File: src/rtl/dff_bist.sv
// BIST driver/monitor for one D flip-flop cell: LFSR drive, one-cycle-delayed golden compare.
// Optional DFF_BIST_INJECT_EN adds an `inject` input that inverts the golden bit for self-test.
`timescale 1ns/1ps
module dff_bist #(
  parameter logic [7:0] SEED     = 8'h01,
  parameter int         NUM_BITS = 32,
  parameter int         ERR_W    = 8
) (
  input  logic             clk,
  input  logic             rst_n,
  input  logic             start,
`ifdef DFF_BIST_INJECT_EN
  input  logic             inject,
`endif
  output logic             dut_d,
  input  logic             dut_q,
  output logic             busy,
  output logic             done,
  output logic             pass,
  output logic [ERR_W-1:0] err_count,
  output logic [15:0]      first_err_idx
);

  typedef enum logic [1:0] {IDLE, RUN, DRAIN, DONE} state_t;

  state_t             state_q, state_d;
  logic [7:0]         lfsr_q, lfsr_d;
  logic [15:0]        idx_q, idx_d;
  logic               drn_q, drn_d;
  logic               dut_d_q, drive_d;
  logic               exp_q, exp_d;
  logic [2:1]         vld_pipe_q;
  logic               run_bit;
  logic [15:0]        kp1_q, kp2_q;
  logic [ERR_W-1:0]   err_q, err_d;
  logic [15:0]        ferr_q, ferr_d;
  logic               busy_q, busy_d;
  logic               done_q, done_d;
  logic               pass_q, pass_d;
`ifdef DFF_BIST_INJECT_EN
  logic               inv_q, inv_d;
`endif

  always_comb begin
    state_d = state_q;
    lfsr_d  = lfsr_q;
    idx_d   = idx_q;
    drn_d   = drn_q;
    drive_d = 1'b0;
    run_bit = 1'b0;
    busy_d  = busy_q;
    done_d  = 1'b0;
    pass_d  = pass_q;
    err_d   = err_q;
    ferr_d  = ferr_q;
`ifdef DFF_BIST_INJECT_EN
    inv_d   = 1'b0;
    exp_d   = dut_d_q ^ inv_q;
`else
    exp_d   = dut_d_q;
`endif

    // Bit k is compared two edges after it was driven, against the registered drive.
    if (vld_pipe_q[2] && (dut_q != exp_q)) begin
      if (err_q != {ERR_W{1'b1}}) err_d = err_q + 1'b1;
      if (ferr_q == 16'hFFFF)     ferr_d = kp2_q;
    end

    case (state_q)
      IDLE: begin
        // done_q gates start so a new test begins no earlier than the cycle after done.
        if (start && !done_q) begin
          state_d = RUN;
          lfsr_d  = SEED;
          idx_d   = 16'd0;
          busy_d  = 1'b1;
          pass_d  = 1'b0;
          err_d   = '0;
          ferr_d  = 16'hFFFF;
        end
      end
      RUN: begin
        drive_d = lfsr_q[0];
        run_bit = 1'b1;
`ifdef DFF_BIST_INJECT_EN
        inv_d   = inject;
`endif
        lfsr_d  = {lfsr_q[6:0], lfsr_q[7] ^ lfsr_q[5] ^ lfsr_q[4] ^ lfsr_q[3]};
        idx_d   = idx_q + 16'd1;
        if (idx_q == 16'(NUM_BITS - 1)) begin
          state_d = DRAIN;
          drn_d   = 1'b0;
        end
      end
      DRAIN: begin
        drn_d = ~drn_q;
        if (drn_q) state_d = DONE;
      end
      DONE: begin
        state_d = IDLE;
        done_d  = 1'b1;
        busy_d  = 1'b0;
        pass_d  = (err_q == '0);
      end
      default: state_d = IDLE;
    endcase
  end

  always_ff @(posedge clk or negedge rst_n) begin
    if (!rst_n) begin
      state_q    <= IDLE;
      lfsr_q     <= SEED;
      idx_q      <= 16'd0;
      drn_q      <= 1'b0;
      dut_d_q    <= 1'b0;
      exp_q      <= 1'b0;
      vld_pipe_q <= '0;
      kp1_q      <= 16'd0;
      kp2_q      <= 16'd0;
      err_q      <= '0;
      ferr_q     <= 16'hFFFF;
      busy_q     <= 1'b0;
      done_q     <= 1'b0;
      pass_q     <= 1'b0;
`ifdef DFF_BIST_INJECT_EN
      inv_q      <= 1'b0;
`endif
    end else begin
      state_q    <= state_d;
      lfsr_q     <= lfsr_d;
      idx_q      <= idx_d;
      drn_q      <= drn_d;
      dut_d_q    <= drive_d;
      exp_q      <= exp_d;
      vld_pipe_q <= {vld_pipe_q[1], run_bit};
      kp1_q      <= idx_q;
      kp2_q      <= kp1_q;
      err_q      <= err_d;
      ferr_q     <= ferr_d;
      busy_q     <= busy_d;
      done_q     <= done_d;
      pass_q     <= pass_d;
`ifdef DFF_BIST_INJECT_EN
      inv_q      <= inv_d;
`endif
    end
  end

  assign dut_d         = dut_d_q;
  assign busy          = busy_q;
  assign done          = done_q;
  assign pass          = pass_q;
  assign err_count     = err_q;
  assign first_err_idx = ferr_q;

endmodule

File: config.mk
export PLATFORM = ihp-sg13g2
export DESIGN_NAME = dff_bist
export DESIGN_NICKNAME = d
export VERILOG_FILES = /design/src/rtl/dff_bist.sv
export SDC_FILE = /design/constraint.sdc
export NUM_CORES = 1
export LEC_CHECK = 0
export CORE_UTILIZATION = 35
export CTS_CLUSTER_DIAMETER = 50
export DETAILED_ROUTE_END_ITERATION = 10
export DONT_BUFFER_PORTS = 1
export HOLD_SLACK_MARGIN = 0.15
export PLACE_DENSITY_LB_ADDON = 0.05
export SLEW_MARGIN = 10
export SYNTH_ARGS = -nofsm -noshare
export SYNTH_HDL_FRONTEND = slang
export SYNTH_SLANG_ARGS = --single-unit
export TNS_END_PERCENT = 50
File: constraint.sdc
create_clock -name clk -period 1.18 [get_ports clk]
set_clock_uncertainty 0.1 [all_clocks]
set_input_delay 0.118 -clock clk [delete_from_list [all_inputs] [get_ports clk]]
set_output_delay 0.118 -clock clk [all_outputs]
set_load 0.005 [all_outputs]
==> results of run 1 <==
-- final cells by class --
cell class	instances	area share
clock buffers	17	0.05151
repair buffers	63	0.09325
inverters	30	0.02170
clock inverters	6	0.004293
multi-input cells	175	0.2497
flip-flops and latches	90	0.5795
-- flip-flops by register name (all words and copies together) (netlist names), 2 cells and up --
signal         flops
kp2_q             16
first_err_idx     16
state_q            2
err_count          8
vld_pipe_q         2
kp1_q             16
idx_q             16
lfsr_q             8
-- critical path, stage by stage, from the launching register on --
cell      delay (ns)
dfrbpq_1        0.22
nand4_1         0.17
nor4_1          0.23
mux2_1          0.21
a21o_1          0.10
-- per-stage QoR --
step                      utilization  setup WS (ns)
after CTS                      0.4194        0.03915
after global routing           0.4233       -0.03842
after detailed placement       0.3770       0.002165
after global placement         0.3770        0.03030
after floorplan                     -        0.05673
final                          0.4233        0.04297
-- synth_stat cells, drive strengths merged --
| cell type | count | area, um^2 |
|---|---|---|
| nor3 | 8 | 79.83 |
| and2 | 10 | 90.72 |
| nor2b | 5 | 48.99 |
| inv | 30 | 163.3 |
| nand4 | 7 | 76.20 |
| nand3b | 16 | 203.2 |
| nor4 | 12 | 141.5 |
| xnor2 | 3 | 43.55 |
| mux2 | 5 | 90.72 |
| a21oi | 29 | 263.1 |
| o21ai | 8 | 72.58 |
| xor2 | 2 | 29.03 |
| buf | 9 | 123.4 |
| dfrbpq | 90 | 4409 |
| and4 | 6 | 87.09 |
| a221oi | 5 | 72.58 |
| a22oi | 11 | 119.3 |
| a21o | 3 | 38.10 |
| nand3 | 13 | 117.9 |
| nand2 | 12 | 87.09 |
| nand2b | 6 | 59.88 |
| nor2 | 14 | 108.9 |
-- metal layers --
metal | wire, um | vias up | global-route usage
Metal1 | - | 1297 | -
Metal2 | 5743 | 1102 | 0.1261
Metal3 | 4603 | 10 | 0.08595
Metal4 | 52 | 0 | 0
Metal5 | 0 | - | 0
-- cell families (layout without fill, tap and decap cells) --
group | count (synthesis) | in the layout | share of synthesized area
AOI/OAI and AO/OA | 56 | 56 | 0.08668
xor gates and xnor gates | 5 | 5 | 0.01112
buffers and inverters | 39 | 116 | 0.04393
DFF | 90 | 90 | 0.6756
muxes | 5 | 5 | 0.01390
and+or+nand+nor | 109 | 109 | 0.1688
-- how the worst max path moves through the flow --
stage	start	end	slack, ns	depth (start not counted)
final	idx_q[1]	idx_q[13]	0.04	4
after CTS	idx_q[1]	idx_q[13]	0.04	4
after detailed placement	first_err_idx[13]	first_err_idx[15]	0.002	5
after global placement	first_err_idx[13]	first_err_idx[3]	0.03	5
after floorplan	idx_q[3]	idx_q[13]	0.06	4
after global routing	idx_q[1]	idx_q[13]	-0.04	4
-- placed cells by master (no fill, tap or decap) --
master	Yosys	final
nand4_1	7	7
nor2b_2	1	1
a21oi_1	29	28
nand3_1	13	13
inv_1	30	35
buf_4	0	5
nand2b_2	1	1
and4_1	6	5
a221oi_1	5	5
nand2_1	12	12
nor3_2	1	2
nor2b_1	4	4
nor2_1	12	12
buf_8	3	18
nor4_1	11	6
xor2_1	2	2
xnor2_1	3	3
and2_1	10	10
nor3_1	7	6
mux2_1	5	5
a21o_1	3	3
a22oi_1	11	11
o21ai_1	8	8
buf_1	1	32
nand2b_1	5	5
and4_2	0	1
nand3b_1	16	16
nor4_2	1	6
nor2_2	2	2
dlygate4sd3_1	0	20
dfrbpq_1	90	90
buf_2	5	5
inv_2	0	1
a21oi_2	0	1
-- timing repair --
item	4_1_cts	5_1_grt
cloned	0	0
gates resized for setup	1	10
endpoints found under the hold margin	131	90
pin swaps	0	3
endpoints found under the setup margin	2	24
-- power by group through the flow --
stage	registers (W)	clock network, W	logic, W
2_1_floorplan	0.00416	0	0.000141
3_3_place_gp	0.00417	0	0.000221
3_5_place_dp	0.00417	0	0.000219
4_1_cts	0.00413	0.00185	0.000224
5_1_grt	0.00414	0.00196	0.000261
6_report	0.00413	0.00179	0.000229
==> results.toml, run 1 <==
[timing]
holdWs_ns = -0.2018
rsz0062_at_grt = "yes"
fin_crit_ns = 1.137
fin_crit_sh = 0.9636
hold_violations = 90
fanout_violations = 1
relSlewSlack = 0.9061
setup_tns_ns = 0
maxSlewViolCount = 0
fmax_mhz = 879.5
setup_violations = 0
worstMarginPinSlew_ns = 0.2355

[synthesis]
synth_seq_cells = 90
yosys_warnings = 1
syn-num-nets = 308
ys_seq_area_frac = 0.6756
syn_area_um2 = 6526
synth_cells = 304
syn_avg_cell_area_um2 = 21.47
yosysUniqueCellTypes = 29

[worst_setup_path]
setup.worst_path.end_class = "register"
r2r_slack_ns = 0.04
cp.arrival_ns = 1.25
critPathMaxFanout = 4
r2r-start = "idx_q[1]"
start_kind = "register"
worstSetupPathType = "reg -> reg"
r2r.worst_path.cells = 4
r2r-end = "idx_q[13]"
required_ns = 1.29

[placed_design]
place_congestion = 0.4395
dpl_cell_area_um2 = 6775
portBuffers = 0
dp.cells = 338
dp_hpwl_mm = 7.153

[global_route]
grt_pass1_vias = 2694
grt_first_pass_wirelength_mm = 17.19
grt_use_total = 0.05204
antenna_found_initial = 0
grt_max_degree = 91
grt-ovfl-total = 0

[floorplanning]
ios = 32
fp.coreArea_um2 = 17970
die_x_um = 171.6
nWellTaps = 0
die_h_um = 171.6
die_area_um2 = 29430
std_cell_rows = 35
initial_utilization = 0.3631

[cts]
clk_pin_slew_ns = 0.04
postCtsHoldBufs = 20
cts_tree = "built"
cts-htree-levels = 4
cts_buffers = 17
clk_path_buf_depth = 2
insertion_delay_ns = 0.33
cts.sinks = 90
cts-root-buf = "buf_4"
post-cts-setup-buffers = 0

[cells_and_area]
regArea_um2 = 4409
drive_gt1_frac = 0.1129
areaGrowthSynthToFinish_pct = 16.57
finalNetCount = 381
final_cells = 381
antenna_cells = 0
final_area_um2 = 7608
multi_input_area_um2 = 1900
nFillCells = 1098

[min_path]
min_path_type = "in -> async"

[power]
switching_share = 0.1581
ir_drop_uv = 4398
p_seq_frac = 0.672
power_w = 0.006150
combPwrFrac = 0.037
leakagePower_nw = 686.1
p_switching_w = 0.0009722
power_density_nw_per_um2 = 808.4
internal_power_w = 0.005177
p_clk_frac = 0.290

[drt]
avgRoutedWirePerCell_um = 27.29
vias = 2409
routed_wl_mm = 10.40
via_per_inst = 6.323
ant_nets = 0
drc = 0
dr.pass1.iters = 4
drtIter0Drc = 108

[status]
violations = "negative hold slack, max-fanout violations"
outcome = "complete, but fails checks"

[job]
drv_cap = 0
No activity file was read; power rests on OpenSTA's default activity.
==> run 2, diff against run 1 <==
--- a/config.mk
+++ b/config.mk
@@ -8,2 +8,3 @@
 export CORE_UTILIZATION = 35
+export CTS_BUF_LIST = sg13g2_buf_4 sg13g2_buf_8
 export CTS_CLUSTER_DIAMETER = 50
@@ -11,2 +12,3 @@
 export DONT_BUFFER_PORTS = 1
+export GPL_TIMING_DRIVEN = 0
 export HOLD_SLACK_MARGIN = 0.15
==> constraint.sdc (replaced) <==
create_clock -name clk -period 1.18 [get_ports clk]
set_clock_uncertainty 0.1 [all_clocks]
set_input_delay 0.236 -clock clk [delete_from_list [all_inputs] [get_ports clk]]
set_output_delay 0.236 -clock clk [all_outputs]
set_load 0.005 [all_outputs]
==> run 2 against run 1 <==
Largest power group unchanged. Flip-flop and latch count did not move. Final area rose by 1.4%. Clock power barely moved. The flow finishes with violations (negative hold slack, max-fanout violations, negative setup slack). Highest routed layer is now Metal5. Die area did not move.
==> results.toml, run 2 (synthesis results as in run 1) <==
[drt]
routed-wl-metal4_um = 33
ant_nets = 0
drc = 0
via_per_inst = 6.487
drtIter0Drc = 108
avgRoutedWirePerCell_um = 29.30
dr.pass1.iters = 4
vias = 2439
routed_wl_mm = 11.02
metal3_length_mm = 4.616
wl_metal2_mm = 6.361

[cells_and_area]
layout_common_cells = "78 x dfrbpq_1, 36 x inv_1, 28 x a21oi_1, 21 x dlygate4sd3_1, 20 x buf_8"
areaGrowthSynthToFinish_pct = 18.24
finalNetCount = 376
drive_gt1_frac = 0.1702
antenna_cells = 0
final_common_cell = "dfrbpq_1"

[timing]
fin_crit_sh = 1.006
setup_ws_ns = -0.006770
relSlewSlack = 0.9087
setup_violations = 2
maxSlewViolCount = 0
fanout_violations = 1
fmax_mhz = 842.6
hold_violations = 90
holdWs_ns = -0.08641
worstMarginPinSlew_ns = 0.2288
fin_crit_ns = 1.187
rsz0062_at_grt = "yes"

[floorplanning]
die_h_um = 171.6
die_area_um2 = 29430
fp.coreArea_um2 = 17970
die_x_um = 171.6
initial_utilization = 0.3631
std_cell_rows = 35
ios = 32
nWellTaps = 0

[power]
power_w = 0.006160
ir_drop_uv = 7541
leakagePower_nw = 694.6
power_density_nw_per_um2 = 798.3

[worst_setup_path]
critPathMaxFanout = 2
cp.arrival_ns = 1.30
start_kind = "register"
r2r-start = "first_err_idx[13]"
r2r.worst_path.cells = 7
worstSetupPathType = "reg -> reg"
r2r-end = "first_err_idx[4]"
required_ns = 1.29
setup.worst_path.end_class = "register"
r2r_slack_ns = -0.007

[global_route]
grt-ovfl-total = 0
grt_first_pass_wirelength_mm = 17.37
grt_use_total = 0.05402
grt_pass1_vias = 2546
antenna_found_initial = 0
grt_max_degree = 91

[placed_design]
dp_hpwl_mm = 7.232
portBuffers = 0
place_congestion = 0.4396

[cts]
postCtsHoldBufs = 21
cts.sinks = 90
cts_buffers = 17
clk_pin_slew_ns = 0.04
clk_path_buf_depth = 2
insertion_delay_ns = 0.33
cts_tree = "built"
cts-root-buf = "buf_4"
cts-htree-levels = 4

[min_path]
min_path_type = "in -> async"

[status]
violations = "negative hold slack, max-fanout violations, negative setup slack"
outcome = "complete, but fails checks"

[job]
drv_cap = 0
==> run 2: metal layers <==
layer / global-route usage / part of all wire / vias to the layer above
Metal5: 0 / 0.00064 / -
Metal4: 0 / 0.0030 / 2
Metal3: 0.08426 / 0.42 / 17
Metal2: 0.1373 / 0.58 / 1132
Metal1: - / - / 1288
==> run 2: worst max-delay path by stage <==
stage	startpoint	endpoint	depth (start not counted)
global placement	idx_q[2]	idx_q[13]	4
CTS	first_err_idx[6]	first_err_idx[3]	7
global route	first_err_idx[13]	first_err_idx[5]	7
finish	first_err_idx[13]	first_err_idx[4]	7
detailed placement	dut_q	first_err_idx[3]	7
floorplan	idx_q[3]	idx_q[13]	4
==> run 2: final cells by class <==
cell class / count / area, um^2
buffer: 8 / 137.9
fill: 1057 / 10260
timing repair buffer: 50 / 649.6
clock inverter: 6 / 32.66
clock buffer: 17 / 391.9
sequential: 90 / 4431
inverter: 30 / 163.3
multi-input combinational: 175 / 1911
==> run 2: timing repair <==
action	4_1_cts	5_1_grt
gates resized for setup	27	13
setup endpoints to repair	39	36
setup buffers	13	8
endpoints found under the hold margin	113	91
pin swaps	14	11
==> run 2: critical path, cell delays in order (launching register included) <==
cell,delay (ns)
dfrbpq_2,0.19
nor4_2,0.17
and4_1,0.21
buf_8,0.09
buf_16,0.06
buf_1,0.08
nand3b_1,0.09
a21oi_1,0.08
==> run 2: report_power, final <==
part | switching, W | internal [W]
logic | 0.000100 | 0.0000957
clock network | 0.000753 | 0.00104
registers | 0.000131 | 0.00404
total | 0.000984 | 0.00517
==> run 2: per-stage QoR <==
stage	instances	instance area [um^2]	setup WS, ns	util	setup TNS (ns)
finish	376	7717	-0.006770	0.4294	-0.01069
floorplan	304	6526	0.05673	-	0
detailed placement	312	6584	-0.3795	0.3664	-8.278
global placement	304	6526	-0.1856	0.3632	-2.519
global route	376	7717	-0.07255	0.4294	-0.6883
CTS	368	7593	-0.007734	0.4225	-0.01245
==> run 3, diff against run 2 <==
- REMOVE_ABC_BUFFERS: default -> 1
==> run 3 against run 2 <==
The flow still finishes with violations (negative hold slack, max-fanout violations, negative setup slack). Sequential share of layout area rose by 0.14 points. Largest cell class unchanged. Global-route usage fell by 0.17 points. Largest power group unchanged. First-iteration DRC count rose by 4.6%. Non-clock buffer count rose by 8. Clock-buffer cell count did not move. Clock power barely moved.
==> results.toml, run 3 (synthesis results as in run 1) <==
[status]
outcome = "complete, but fails checks"
violations = "negative hold slack, max-fanout violations, negative setup slack"

[min_path]
min_path_type = "in -> async"

[drt]
avgRoutedWirePerCell_um = 27.77
via_per_inst = 6.133
routed-wl-metal4_um = 46
ant_nets = 0
drtIter0Drc = 113
metal3_length_mm = 4.719
routed_wl_mm = 10.66
vias = 2355
wl_metal2_mm = 5.896
dr.pass1.iters = 4
drc = 0

[power]
leakagePower_nw = 689.3
power_density_nw_per_um2 = 799.8
ir_drop_uv = 7707

[floorplanning]
die_x_um = 171.6
std_cell_rows = 35
fp.coreArea_um2 = 17970
die_area_um2 = 29430
nWellTaps = 0
die_h_um = 171.6
ios = 32
initial_utilization = 0.3631

[global_route]
grt_use_total = 0.05235
grt-ovfl-total = 0
grt_pass1_vias = 2431
grt_use_metal2 = 0.1326
grt_max_degree = 91
metal3_usage = 0.08198
grt.busiest_layer = "Metal2"
grt_first_pass_wirelength_mm = 16.82
use_metal4 = 0
antenna_found_initial = 0

[cts]
cts_tree = "built"
cts-htree-levels = 4
cts_buffers = 17
cts-root-buf = "buf_4"
clk_path_buf_depth = 2
clk_pin_slew_ns = 0.04
cts.sinks = 90
insertion_delay_ns = 0.34

[cells_and_area]
final_common_cell = "dfrbpq_1"
antenna_cells = 0
drive_gt1_frac = 0.1589
final_cells = 384
regArea_um2 = 4431
finalNetCount = 384
nFillCells = 1062
multi_input_area_um2 = 1907
layout_common_cells = "78 x dfrbpq_1, 36 x inv_1, 28 x a21oi_1, 28 x buf_1, 23 x dlygate4sd3_1"
areaGrowthSynthToFinish_pct = 17.96

[timing]
setup_violations = 1
fanout_violations = 1
rsz0062_at_grt = "yes"
holdWs_ns = -0.09988
fin_crit_sh = 1.015
setup_tns_ns = -0.01815
worstMarginPinSlew_ns = 0.2287
fmax_mhz = 834.6
setup_ws_ns = -0.01815
relSlewSlack = 0.9088
maxSlewViolCount = 0
fin_crit_ns = 1.198
hold_violations = 90

[placed_design]
dp_hpwl_mm = 6.798
dp.cells = 309
place_congestion = 0.4744
portBuffers = 0

[worst_setup_path]
setup.worst_path.end_class = "register"
cpPeakStageDelay_ns = 0.22
cp-startpoint = "idx_q[3]"
start_kind = "register"
slowest_stage = "dfrbpq_2"
path_buf_inv = 2
required_ns = 1.31
path_cells = "nand4_1, buf_2, buf_1, nor4_2, mux2_1, a21o_1"
worstSetupPathType = "reg -> reg"
cp.arrival_ns = 1.33
critPathMaxFanout = 7
r2r-start = "idx_q[3]"
crit_family = "simple AND/OR/NAND/NOR gates"

[job]
drv_cap = 0
## run 3: path summary, 6_finish.rpt
path                       cells after the start  slack (ns)      endpoint
setup / recovery                               6       -0.02     idx_q[13]
hold / removal                                 0        -0.1     lfsr_q[5]
hold reg to reg                                0        0.15      kp1_q[8]
max in group asynchronous                      0        1.01      idx_q[6]
setup reg to reg                               6       -0.02     idx_q[13]
min in group clk                               4        0.13  err_count[6]
## run 3: per-layer routing
metal,vias to the layer above,share of wire
Metal3,12,0.44
Metal1,1301,-
Metal4,0,0.0043
Metal5,-,0
Metal2,1042,0.55
## run 3: what timing repair did
action | 4_1_cts | 5_1_grt
setup endpoints to repair | 39 | 43
cloned | 0 | 0
hold buffers | 20 | 3
endpoints found under the hold margin | 114 | 95
setup buffers | 8 | 22
pin swaps | 5 | 11
gates resized for setup | 21 | 24
## run 3: per-stage QoR
step	hold WS, ns	power [W]	util	setup slack (ns)	instance area (um^2)
after detailed placement	0.08422	0.004370	0.3619	-0.5641	6505
after floorplan	0.08358	0.004296	-	0.04834	6403
final	-0.09988	0.006157	0.4284	-0.01815	7699
after global routing	-0.09167	0.006372	0.4284	-0.07865	7699
after global placement	0.08361	0.004364	0.3563	-0.2983	6403
after CTS	-0.07295	0.006209	0.4114	0.001825	7394
## run 3: report_power, final
part / switching, W / internal, W
clock network: 0.000774 / 0.00104
registers: 0.000121 / 0.00404
logic: 0.0000912 / 0.0000897
total: 0.000986 / 0.00517
## run 3: cell type report
cell class,instances,area share
clock inverter,6,0.004242
clock buffer,17,0.05091
timing repair buffer,66,0.1004
inverter,30,0.02121
sequential,90,0.5755
multi-input combinational,175,0.2477
